## src/rtl/bridge_pkg.sv

```systemverilog
// bridge_pkg: shared widths, fill byte and TX state encoding for the SPI-to-UART bridge
package bridge_pkg;
  localparam int BYTE_W = 8;
  localparam logic [BYTE_W-1:0] FILL_DEFAULT = 8'hFF;
  typedef enum logic [1:0] {
    IDLE      = 2'd0,
    LAUNCH    = 2'd1,
    WAIT_BUSY = 2'd2,
    WAIT_DONE = 2'd3
  } tx_state_t;
endpackage

```

## src/rtl/byte_fifo.sv

```systemverilog
// byte_fifo: show-ahead byte FIFO; a push while full is taken only alongside a pop
module byte_fifo
  import bridge_pkg::*;
#(
  parameter int DEPTH = 4
) (
  input  logic              clk,
  input  logic              rst,
  input  logic              push,
  input  logic [BYTE_W-1:0] push_data,
  input  logic              pop,
  output logic [BYTE_W-1:0] pop_data,
  output logic              full,
  output logic              empty
);
  localparam int AW = $clog2(DEPTH);
  logic [BYTE_W-1:0] r_mem [DEPTH];
  logic [AW:0] r_wr, r_rd;
  logic w_push, w_pop;
  assign empty    = r_wr == r_rd;
  assign full     = (r_wr[AW] != r_rd[AW]) && (r_wr[AW-1:0] == r_rd[AW-1:0]);
  assign w_pop    = pop && !empty;
  assign w_push   = push && (!full || w_pop);
  assign pop_data = r_mem[r_rd[AW-1:0]];
  always_ff @(posedge clk or posedge rst) begin
    if (rst) begin
      r_wr <= '0;
      r_rd <= '0;
    end else begin
      if (w_push) r_wr <= r_wr + 1'b1;
      if (w_pop) r_rd <= r_rd + 1'b1;
    end
  end
  always_ff @(posedge clk) begin
    if (w_push) r_mem[r_wr[AW-1:0]] <= push_data;
  end
endmodule

```

## src/rtl/spi_to_uart_bridge.sv

```systemverilog
// spi_to_uart_bridge: queues SPI bytes toward the UART transmitter and UART bytes
// back toward the SPI slave response register
module spi_to_uart_bridge
  import bridge_pkg::*;
#(
  parameter int               DEPTH     = 4,
  parameter logic [BYTE_W-1:0] FILL_BYTE = FILL_DEFAULT
) (
  input  logic              clk,
  input  logic              rst,
  input  logic              spi_rx_done,
  input  logic [BYTE_W-1:0] spi_rx_data,
  input  logic              spi_tx_req,
  output logic [BYTE_W-1:0] spi_tx_data,
  output logic              tx_start,
  output logic [BYTE_W-1:0] tx_data,
  input  logic              tx_busy,
  input  logic              uart_done,
  input  logic [BYTE_W-1:0] uart_data,
  output logic              tx_ovf,
  output logic              rx_ovf,
  output logic              rx_underrun
);
  tx_state_t r_state, w_next;
  logic [BYTE_W-1:0] w_tx_head, w_rx_head, r_tx_data, r_spi_tx_data;
  logic w_tx_full, w_tx_empty, w_tx_pop;
  logic w_rx_full, w_rx_empty, w_rx_pop;
  logic r_tx_start, r_tx_ovf, r_rx_ovf, r_underrun;

  byte_fifo #(.DEPTH(DEPTH)) u_tx_fifo (
    .clk      (clk),
    .rst      (rst),
    .push     (spi_rx_done),
    .push_data(spi_rx_data),
    .pop      (w_tx_pop),
    .pop_data (w_tx_head),
    .full     (w_tx_full),
    .empty    (w_tx_empty)
  );

  byte_fifo #(.DEPTH(DEPTH)) u_rx_fifo (
    .clk      (clk),
    .rst      (rst),
    .push     (uart_done),
    .push_data(uart_data),
    .pop      (w_rx_pop),
    .pop_data (w_rx_head),
    .full     (w_rx_full),
    .empty    (w_rx_empty)
  );

  assign w_rx_pop = spi_tx_req && !w_rx_empty;

  always_comb begin
    w_next   = r_state;
    w_tx_pop = 1'b0;
    case (r_state)
      IDLE: begin
        w_tx_pop = !w_tx_empty && !tx_busy;
        w_next   = w_tx_pop ? LAUNCH : IDLE;
      end
      LAUNCH:    w_next = WAIT_BUSY;
      WAIT_BUSY: w_next = tx_busy ? WAIT_DONE : WAIT_BUSY;
      WAIT_DONE: w_next = tx_busy ? WAIT_DONE : IDLE;
    endcase
  end

  // a dropped push is one that arrives full with no pop freeing a slot that cycle
  always_ff @(posedge clk or posedge rst) begin
    if (rst) begin
      r_state       <= IDLE;
      r_tx_start    <= 1'b0;
      r_tx_data     <= '0;
      r_spi_tx_data <= FILL_BYTE;
      r_tx_ovf      <= 1'b0;
      r_rx_ovf      <= 1'b0;
      r_underrun    <= 1'b0;
    end else begin
      r_state    <= w_next;
      r_tx_start <= w_next == LAUNCH;
      if (w_tx_pop) r_tx_data <= w_tx_head;
      if (spi_tx_req) r_spi_tx_data <= w_rx_empty ? FILL_BYTE : w_rx_head;
      r_tx_ovf   <= r_tx_ovf | (spi_rx_done & w_tx_full & ~w_tx_pop);
      r_rx_ovf   <= r_rx_ovf | (uart_done & w_rx_full & ~w_rx_pop);
      r_underrun <= r_underrun | (spi_tx_req & w_rx_empty);
    end
  end

  assign tx_start    = r_tx_start;
  assign tx_data     = r_tx_data;
  assign spi_tx_data = r_spi_tx_data;
  assign tx_ovf      = r_tx_ovf;
  assign rx_ovf      = r_rx_ovf;
  assign rx_underrun = r_underrun;
endmodule
```

## config.mk

```make
export PLATFORM = asap7
export DESIGN_NAME = spi_to_uart_bridge
export DESIGN_NICKNAME = d
export VERILOG_FILES = /design/src/rtl/bridge_pkg.sv /design/src/rtl/byte_fifo.sv /design/src/rtl/spi_to_uart_bridge.sv
export SDC_FILE = /design/constraint.sdc
export NUM_CORES = 1
export LEC_CHECK = 0
export BUFFER_PORTS_ARGS = -buffer_cell BUFx4_ASAP7_75t_R
export CORE_UTILIZATION = 65
export CORNER = BC
export DETAILED_ROUTE_END_ITERATION = 10
export HOLD_SLACK_MARGIN = 15.0
export PLACE_DENSITY = 0.83
export SLEW_MARGIN = 10
export SYNTH_ARGS = -nofsm -noshare
export SYNTH_HDL_FRONTEND = slang
export SYNTH_SLANG_ARGS = --single-unit
```

## constraint.sdc

```tcl
# times in ps, capacitances in fF
create_clock -name clk -period 320 [get_ports clk]
set_input_delay 48 -clock clk [delete_from_list [all_inputs] [get_ports clk]]
set_output_delay 48 -clock clk [all_outputs]
set_load 5 [all_outputs]
```

Word level (Yosys, flattened, before mapping)
Memory sizes are Yosys's and may differ from the RTL's. A register that Yosys moved wholly into a read port is not among the register bits.
Cells that the tools add are included.

operators by class
  $add $sub $neg = 4
  equal/unequal tests = 10
  muxes and demuxes = 10
  bitwise logic cells = 10
  reductions and logical operators = 16

operators with widths
  operator             number
  $add 3x1->3 const B  4
  $logic_and 1x1->1    8
  $mux 8               1
  $pmux 2 s4           1
  $mux 1               7
  $eq 3x3->1           2
  $and 1x1->1          5
  $logic_not 1->1      5
  $eq 2x1->1 const B   2
  $eq 2x2->1           2
  $eq 2x2->1 const B   2
  $or 1x1->1           3
  $logic_not 2->1      1
  $logic_or 1x1->1     2
  $mux 2               1
  $ne 1x1->1           2
  $not 1->1            2

storage, ports and cells
  register bits = 26
  bits in writable memories = 64
  bits of input ports = 22
  output and inout port bits = 20
  memories = 2

memories
  memory           depth  width  rd ports  clocked after Yosys merged registers in  write ports  line             text
  u_rx_fifo.r_mem  4      8      1         0                                        1            byte_fifo.sv:17  logic [BYTE_W-1:0] r_mem [DEPTH];
  u_tx_fifo.r_mem  4      8      1         1                                        1            byte_fifo.sv:17

Longest topological paths before layout
Gate-level depths: netlist of run 1.

  depth after elaboration = 9
  depth in mapped cells = 8
  gate-level depth less buffers = 4

By module
Synthesis of run 1 repeated with hierarchy kept, for this count alone.

unflattened totals
  cells, all modules = 514
  area, all modules = 70.115 sq um

modules (own cells, without submodules)
  module              times used  cells an instance  area an instance (sq um)  sequential area each (sq um)
  byte_fifo           2           213                27.921                    11.606
  spi_to_uart_bridge  1           88                 14.274                    8.340

Least setup slack after synthesis of run 1
Ideal clock, no wire load.

  path type = reg2reg
  start = register u_tx_fifo.r_rd[2]
  end = memory u_tx_fifo.r_mem[3][0]
  data arrival time = 175.2 ps
  setup slack = 129.7 ps
  cell stages (with the launch flop) = 6
  path buffers = 2
  clock period less this slack = 190.3 ps
  cell sequence = DFFASRHQNx1 -> XOR2x2 -> BUFx3 -> BUFx2 -> AO211x2 -> OA21x2

on the way
  word-level cells in the longest chain between the ends = 9

RTL lines
  item                            line                                       text
  start: declaration              byte_fifo.sv:18                            logic [AW:0] r_wr, r_rd;
  start signal: assignment        byte_fifo.sv:31                            if (w_pop) r_rd <= r_rd + 1'b1;
  $eq 3x3->1                      byte_fifo.sv:20                            assign empty = r_wr == r_rd;
  $logic_not 1->1                 byte_fifo.sv:22, spi_to_uart_bridge.sv:59
  $logic_and 1x1->1               spi_to_uart_bridge.sv:59                   w_tx_pop = !w_tx_empty && !tx_busy;
  $mux 1                          spi_to_uart_bridge.sv:57                   case (r_state)
  $logic_and 1x1->1               byte_fifo.sv:22                            assign w_pop = pop && !empty;
  $logic_or 1x1->1 *              byte_fifo.sv:23                            assign w_push = push && (!full || w_pop);
  $logic_and 1x1->1 *             byte_fifo.sv:23
  $mux 1 *                        byte_fifo.sv:35                            if (w_push) r_mem[r_wr[AW-1:0]] <= push_data;
  $mux 1 (implied by the code) *  byte_fifo.sv:35
  end: declaration                byte_fifo.sv:17

Mark *: on every way between the ends. The rest lies on a longest branch, timed or not.

Final worst setup path of run 1
  start = register u_tx_fifo.r_rd[0]
  end = memory u_tx_fifo.r_mem[2][0]

The elaborated chain is that of the path after synthesis.

==> results of run 1 <==
==> state kept, by name, indices dropped and copies added, names as in the netlist <==
register and cells:
u_rx_fifo.r_mem 32, u_tx_fifo.r_mem 32, spi_tx_data 8, tx_data 8
u_rx_fifo.r_rd 3, u_rx_fifo.r_wr 3, u_tx_fifo.r_rd 3, u_tx_fifo.r_wr 3
r_state 2, rx_ovf 1, rx_underrun 1, tx_ovf 1
tx_start 1
==> where the power goes <==
group | switching [W] | total [W] | internal (W)
clock network | 0.000148 | 0.000223 | 0.0000747
registers | 0.000158 | 0.00103 | 0.000873
logic | 0.000750 | 0.00145 | 0.000698
total | 0.00106 | 0.00270 | 0.00165
==> layout by cell type, fill, tap and decap left out, drive strengths merged, types with 6 or more instances in the layout <==
master / count
AND2: 6
BUF: 72
AO211: 32
AO21: 35
TIEHI: 34
OA211: 33
NAND2: 35
AOI21: 37
OR4: 10
OA21: 48
OR3: 15
INV: 81
DFFASRHQN: 34
AND3: 9
XNOR2: 13
DFFHQN: 64
==> final cells by class <==
type                            count  area (sq um)
Clock buffer                       14          1.17
Clock inverter                      2         0.146
Fill cell                         518          27.8
Inverter                           79          3.46
Multi-Input combinational cell    287          34.7
Sequential cell                    98          31.6
Tap cell                           76          2.22
Tie cell                           34          1.49
Timing Repair Buffer               58          5.54
==> layer usage <==
layer	track usage	vias up	wire, um
M1	-	1785	-
M2	0.242	2500	488
M3	0.172	260	551
M4	0.0237	34	142
M5	0.0323	0	35
M6	0	0	0
M7	0	-	0
==> what timing repair did <==
action	in CTS	in global routing
setup buffers	0	0
hold endpoints to repair	5	18
hold buffers	3	6
==> worst min-delay path by stage <==
stage / endpoint / slack, ps / cells past startpoint
detailed placement: rx_ovf / 37 / 1
global placement: rx_ovf / 37 / 1
CTS: u_rx_fifo.r_mem[2][6] / 16 / 2
global route: u_rx_fifo.r_mem[1][7] / 16 / 2
floorplan: rx_ovf / 36 / 1
finish: u_rx_fifo.r_mem[1][7] / 19 / 2
==> logic make-up after synthesis <==
group                  after synthesis  share of synthesized area
buffers and inverters              115                     0.0931
flip-flops                          98                      0.432
other                                1                   0.000598
AND/OR/NAND/NOR                     80                      0.101
AO/OA/AOI/OAI                      189                      0.333
XOR/XNOR                            18                     0.0403
==> metrics by stage <==
step,cell area (sq um),total power (W)
2_1_floorplan,74.5,0.00238
5_1_grt,80.3,0.00279
3_3_place_gp,78.3,0.00247
3_5_place_dp,78.3,0.00249
6_report,80.3,0.00270
4_1_cts,79.8,0.00270
==> flow_summary.ini, run 1 <==
[worst_setup_path]
path_depth = 6
endpoint_kind = flip-flop
cp-startpoint = u_tx_fifo.r_rd[0]
cp.required_ps = 360
crit_top_cell = BUFx3
cp_top_family = compound AO/OA/AOI/OAI gates
crit_slowest_cell = OA211x2
r2r_end = u_tx_fifo.r_mem[2][0]
critPathMaxStageDelay_ps = 52
crit_end = u_tx_fifo.r_mem[2][0]
arrival_ps = 286
path_cells = BUFx3 > XNOR2x2 > OA211x2 > BUFx3 > AO211x2 > OA21x2
cp-start-kind = flip-flop
reg2reg_depth = 6
cp_num_buf_inv = 2
reg2reg_slack_ps = 74
timing.rr.start = u_tx_fifo.r_rd[0]
path_max_fanout = 24
path_class = reg2reg

[global_routing]
grt_max_degree = 40
grt_pass1_wl_mm = 1.98
overflow = 0
grtUsageTotal = 0.0951
grt_pass1_vias = 4122

[yosys]
ys_ff_latch = 98
synthArstFlopShare = 0.347
netlist-cell-type-count = 29
synth.most_common_cell = INVx1
synthTopCellsByCount = INVx1, DFFHQNx1, OA21x2
synthCells = 501
synth_top_cell_by_area = DFFHQNx1
yosysWarnings = 1
syn_area_sq_um = 73.1
yosysSeqAreaShare = 0.432
synth_top_area_frac = 0.255
synthTopCellsByArea = DFFHQNx1, DFFASRHQNx1, AO211x2
synth_ff_type = DFFHQNx1
synth_area_per_cell_sq_um = 0.146

[sta]
fin_crit_sh = 0.770
slew_headroom = 0.514
clock.fmax_ghz = 4.06
clock_skew_ps = 4.81
setup_ws_ps = 73.7
rsz0062_at_grt = false
min_period_ps = 246
tightest_slew_ps = 155
tns_ps = 0
slew_viol_final = 0
final_hold_viol_count = 0
whs_ps = 19.5
finalSetupViolCount = 0

[floorplan]
chipHeight_um = 12.6
start_util = 0.677
rows = 38
io_pins = 42
die-area_sq_um = 159
core_area_sq_um = 108
die-width_um = 12.6

[clock_network]
cts_resized = 0
numClockSinks = 98
cts_buffers = 9
cts_tree = done
path_clk_slew_ps = 32
cts_buffer_depth = 2
htreeDepth = 3
insertion_delay_ps = 49
cts_root_buffer = BUFx2

[placement]
dpl.cell_count = 623
dpl.hpwl_um = 895
gp_congestion = 0.567
post-place-ws_ps = 84.2
port_buffers = 41

[cells_and_area]
final_cells = 648
area_growth_pct = 9.79
drive_gt1_frac = 0.381
fin_nets = 589
diodes = 0
final_util = 0.743

[outcome]
status = finished, final reports clean

[route]
drtAntennaViolNets = 0
avgViaCountPerCell = 7.07
wl_mm = 1.22
drt_iter0_drc = 84
wl_per_cell_um = 1.88
first_pass_iters = 4
vias = 4579
drc_errors = 0

[pwr]
p_per_area_nw_per_um2 = 33700
p_leak_nw = 42.3
peakVddDrop_v = 0.0126

[min_path]
holdCritPathClass = in2reg
hold_start = uart_data[7]

[flow_run]
max-cap-violations = 0
(Power assumes the default switching activity.)
==> inputs of run 2 (changes only) <==
- CORE_UTILIZATION: 65 -> 60
- PLACE_DENSITY: 0.83 -> 0.77
- clock period: 320 -> 231 ps (I/O delays scaled with it)
==> run 2 against run 1 <==
  * Design area is 3.5% higher
  * Clock skew decreased by 0.79 ps
  * Maximum frequency grew 15%
  * Routed wire length decreased by 2.3%
  * Largest power group unchanged
==> flow_summary.ini, run 2 (same netlist as run 1, synthesis figures left out) <==
[route]
vias = 4549
drc_errors = 0
avgViaCountPerCell = 6.70
drt_iter0_drc = 69
drtAntennaViolNets = 0
first_pass_iters = 4
wl_mm = 1.19
wl_per_cell_um = 1.75

[sta]
clock_skew_ps = 4.02
tns_ps = 0
final_hold_viol_count = 0
slew_headroom = 0.718
tightest_slew_ps = 90.3
whs_ps = 16.7
slew_viol_final = 0
fin_crit_sh = 0.929
finalSetupViolCount = 0
clock.fmax_ghz = 4.66
rsz0062_at_grt = false
setup_ws_ps = 16.3
min_period_ps = 215

[min_path]
holdCritPathClass = in2reg
worstHoldPathCells = 3
hold_start = uart_data[1]

[worst_setup_path]
arrival_ps = 263
cp-start-kind = flip-flop
path_class = reg2reg
critPathMaxStageDelay_ps = 51
cp.required_ps = 279
cp-startpoint = u_rx_fifo.r_wr[2]
path_max_fanout = 23
path_cells = XNOR2x2 > OR4x1 > BUFx6f > AND2x4 > AO21x2
endpoint_kind = flip-flop
reg2reg_depth = 5
timing.rr.start = u_rx_fifo.r_wr[2]
crit_slowest_cell = DFFASRHQNx1

[global_routing]
grtUsageTotal = 0.0904
grt_pass1_wl_mm = 1.96
grt_pass1_vias = 4237
grt_max_degree = 36
overflow = 0

[cells_and_area]
fin_nets = 616
area_growth_pct = 13.6
drive_gt1_frac = 0.409
final_common_cell = INVx1
final_cell_mix = INVx1, DFFHQNx1, BUFx4
final_util = 0.701
diodes = 0

[clock_network]
path_clk_slew_ps = 22
cts_root_buffer = BUFx4
cts_buffers = 9
cts_buffer_depth = 2
numClockSinks = 98
insertion_delay_ps = 50
cts_tree = done
cts_resized = 0
htreeDepth = 3

[placement]
dpl.hpwl_um = 897
port_buffers = 41
gp_congestion = 0.542
post-place-ws_ps = 16.8

[floorplan]
start_util = 0.617
die-area_sq_um = 170
rows = 40
io_pins = 42
die-width_um = 13.0
core_area_sq_um = 118
chipHeight_um = 13.0

[outcome]
status = finished, final reports clean

[pwr]
total_power_w = 0.00386
peakVddDrop_v = 0.0199
p_per_area_nw_per_um2 = 46500
p_leak_nw = 44.5

[flow_run]
max-cap-violations = 0
-- run 2: cell type report --
class,count,area [sq um]
tie,34,1.49
clock inverter,5,0.452
tap,80,2.33
inverter,79,3.46
sequential,98,31.6
fill,648,35.4
timing repair buffer,85,7.89
clock buffer,11,1.17
multi-input combinational,287,34.7
-- run 2: through the flow --
step | cells | area [sq um]
finish | 679 | 83.0
global route | 679 | 83.0
global placement | 637 | 79.5
CTS | 675 | 82.7
floorplan | 534 | 74.5
detailed placement | 637 | 79.5
-- run 2: per-layer routing --
metal,vias to the layer above,share of wire,routed length [um],GRT usage
M7,-,0,0,0
M6,0,0,0,0
M5,0,0.029,34,0.0246
M4,35,0.090,107,0.0238
M3,205,0.44,526,0.164
M2,2469,0.44,522,0.234
M1,1840,-,-,-
-- run 2: timing repair --
| action | in CTS | in global routing |
|---|---|---|
| hold buffers | 22 | 4 |
| setup buffers | 0 | 0 |
| endpoints found under the hold margin | 76 | 8 |
| setup endpoints to repair | 0 | 0 |
-- run 2: where the power goes --
part           total (W)  switching (W)  internal [W]
clock network   0.000356       0.000222      0.000133
registers        0.00142       0.000211       0.00121
logic            0.00209        0.00105       0.00104
total            0.00386        0.00149       0.00238
-- run 2: worst paths after layout --
kind | to | slack [ps]
setup / recovery | u_rx_fifo.r_mem[0][5] | 16
hold / removal | u_rx_fifo.r_mem[0][1] | 17
setup reg to reg | u_rx_fifo.r_mem[0][5] | 16
hold reg to reg | rx_ovf | 39
max in group asynchronous | tx_data[5] | 147
min in group asynchronous | rx_underrun | 17
-- run 2: critical path, delay by kind of cell (launching register included) --
family          cells  cell delay (ps)
compound gates      1               18
xor+xnor            1               31
simple gates        2               72
flops               1               51
buf+inv             1               28
==> inputs of run 3 (changes only) <==
- CORE_ASPECT_RATIO: not set -> 1.1
- clock period: 231 -> 235 ps (I/O delays scaled with it)
==> run 3 against run 2 <==
  * Clock-buffer cell count is the same
  * Die area about the same
  * Clock power decreased by 2%
  * Largest cell class unchanged
==> flow_summary.ini, run 3 (same netlist as run 1, synthesis figures left out) <==
[sta]
clock_skew_ps = 3.88
fin_crit_sh = 0.894
slew_viol_final = 0
slew_headroom = 0.669
min_period_ps = 210
finalSetupViolCount = 0
rsz0062_at_grt = false
clock.fmax_ghz = 4.76
tightest_slew_ps = 106
final_hold_viol_count = 0
tns_ps = 0

[cells_and_area]
drive_gt1_frac = 0.408
fill_cells = 609
fin_area_sq_um = 83.2
multi_input_area_sq_um = 34.7
fin_nets = 617
final_common_cell = INVx1
area_growth_pct = 13.8
final_cell_mix = INVx1, DFFHQNx1, BUFx4
regArea_sq_um = 31.6
diodes = 0

[route]
drtAntennaViolNets = 0
m2Wirelength_um = 505
drc_errors = 0
vias = 4681
m4_length_um = 122
drt_iter0_drc = 123
avgViaCountPerCell = 6.84
first_pass_iters = 4
wl_per_cell_um = 1.83
dr_wl_m3_um = 589
wl_mm = 1.25

[worst_setup_path]
path_class = reg2reg
path_max_fanout = 20
crit_slowest_cell = DFFASRHQNx1
crit_end = u_tx_fifo.r_mem[2][4]
cp-startpoint = u_tx_fifo.r_wr[0]
path_cells = XNOR2x2 > OA211x2 > BUFx3 > AO211x2 > OA21x2
cp_num_buf_inv = 1
path_depth = 5
cp-start-kind = flip-flop
r2r_end = u_tx_fifo.r_mem[2][4]
critPathMaxStageDelay_ps = 59
reg2reg_slack_ps = 25
cp_top_family = compound AO/OA/AOI/OAI gates
endpoint_kind = flip-flop
reg2reg_depth = 5
cp.required_ps = 276
arrival_ps = 251
timing.rr.start = u_tx_fifo.r_wr[0]

[pwr]
p_per_area_nw_per_um2 = 45700
total_power_w = 0.00380
peakVddDrop_v = 0.0187
p_leak_nw = 44.5

[placement]
placed_cell_area_sq_um = 79.8
dpl.hpwl_um = 903
gp_congestion = 0.538
port_buffers = 41

[floorplan]
start_util = 0.615
die-width_um = 12.5
chipHeight_um = 13.6
die-area_sq_um = 170
rows = 42
core_area_sq_um = 119
io_pins = 42

[clock_network]
path_clk_slew_ps = 23
insertion_delay_ps = 49
htreeDepth = 3
cts_buffer_depth = 2
cts_buffers = 9
cts_tree = done
cts_root_buffer = BUFx4
numClockSinks = 98

[global_routing]
grt_pass1_wl_mm = 2.02
grt_pass1_vias = 4191
grtUsageTotal = 0.0945
grt_max_degree = 36
overflow = 0

[outcome]
status = finished, final reports clean

[min_path]
holdCritPathClass = in2reg

[flow_run]
max-cap-violations = 0
## run 3: what timing repair did
item / CTS / global route
hold buffers: 21 / 4
setup buffers: 0 / 0
endpoints found under the hold margin: 80 / 7
gates resized for setup: 0 / 0
## run 3: worst min path at each step
stage                                  to          from  cells after the start
finish              u_rx_fifo.r_mem[2][4]  uart_data[4]                      3
floorplan                          rx_ovf        rx_ovf                      1
global placement                   rx_ovf        rx_ovf                      1
detailed placement                 rx_ovf        rx_ovf                      1
global route        u_rx_fifo.r_mem[2][4]  uart_data[4]                      3
CTS                 u_rx_fifo.r_mem[2][0]  uart_data[0]                      3
## run 3: metrics by stage
step                      instances  worst slack (ps)  utilization  hold WS (ps)
after floorplan                 534              44.7            -          35.8
after global placement          643              28.4        0.671          38.3
after detailed placement        643              27.0        0.671          38.3
after CTS                       680              28.5        0.698          15.5
after global routing            684              21.2        0.700          15.2
final                           684              24.8        0.700          16.7
## run 3: metal layers
layer	part of all wire	vias to the layer above	track usage
M7	0	-	0
M6	0	0	0
M5	0.026	0	0.0277
M4	0.098	38	0.0221
M3	0.47	251	0.179
M2	0.40	2551	0.236
M1	-	1841	-
## run 3: power breakdown
part           switching [W]  total [W]  internal, W
combinational        0.00104    0.00205      0.00101
clock               0.000212   0.000350     0.000138
sequential          0.000212    0.00140      0.00119
## run 3: final cells by class
| class | instances | share of cell area |
|---|---|---|
| Multi-Input combinational cell | 287 | 0.417 |
| Sequential cell | 98 | 0.379 |
| Timing Repair Buffer | 86 | 0.0954 |
| Inverter | 79 | 0.0415 |
| Tap cell | 84 | 0.0294 |
| Tie cell | 34 | 0.0179 |
| Clock buffer | 11 | 0.0147 |
| Clock inverter | 5 | 0.00456 |
## run 3: tightest hold or removal path, delay by kind of cell
kind | cells | cell delay [ps]
AO/OA/AOI/OAI | 1 | 15
buffers and inverters | 2 | 29
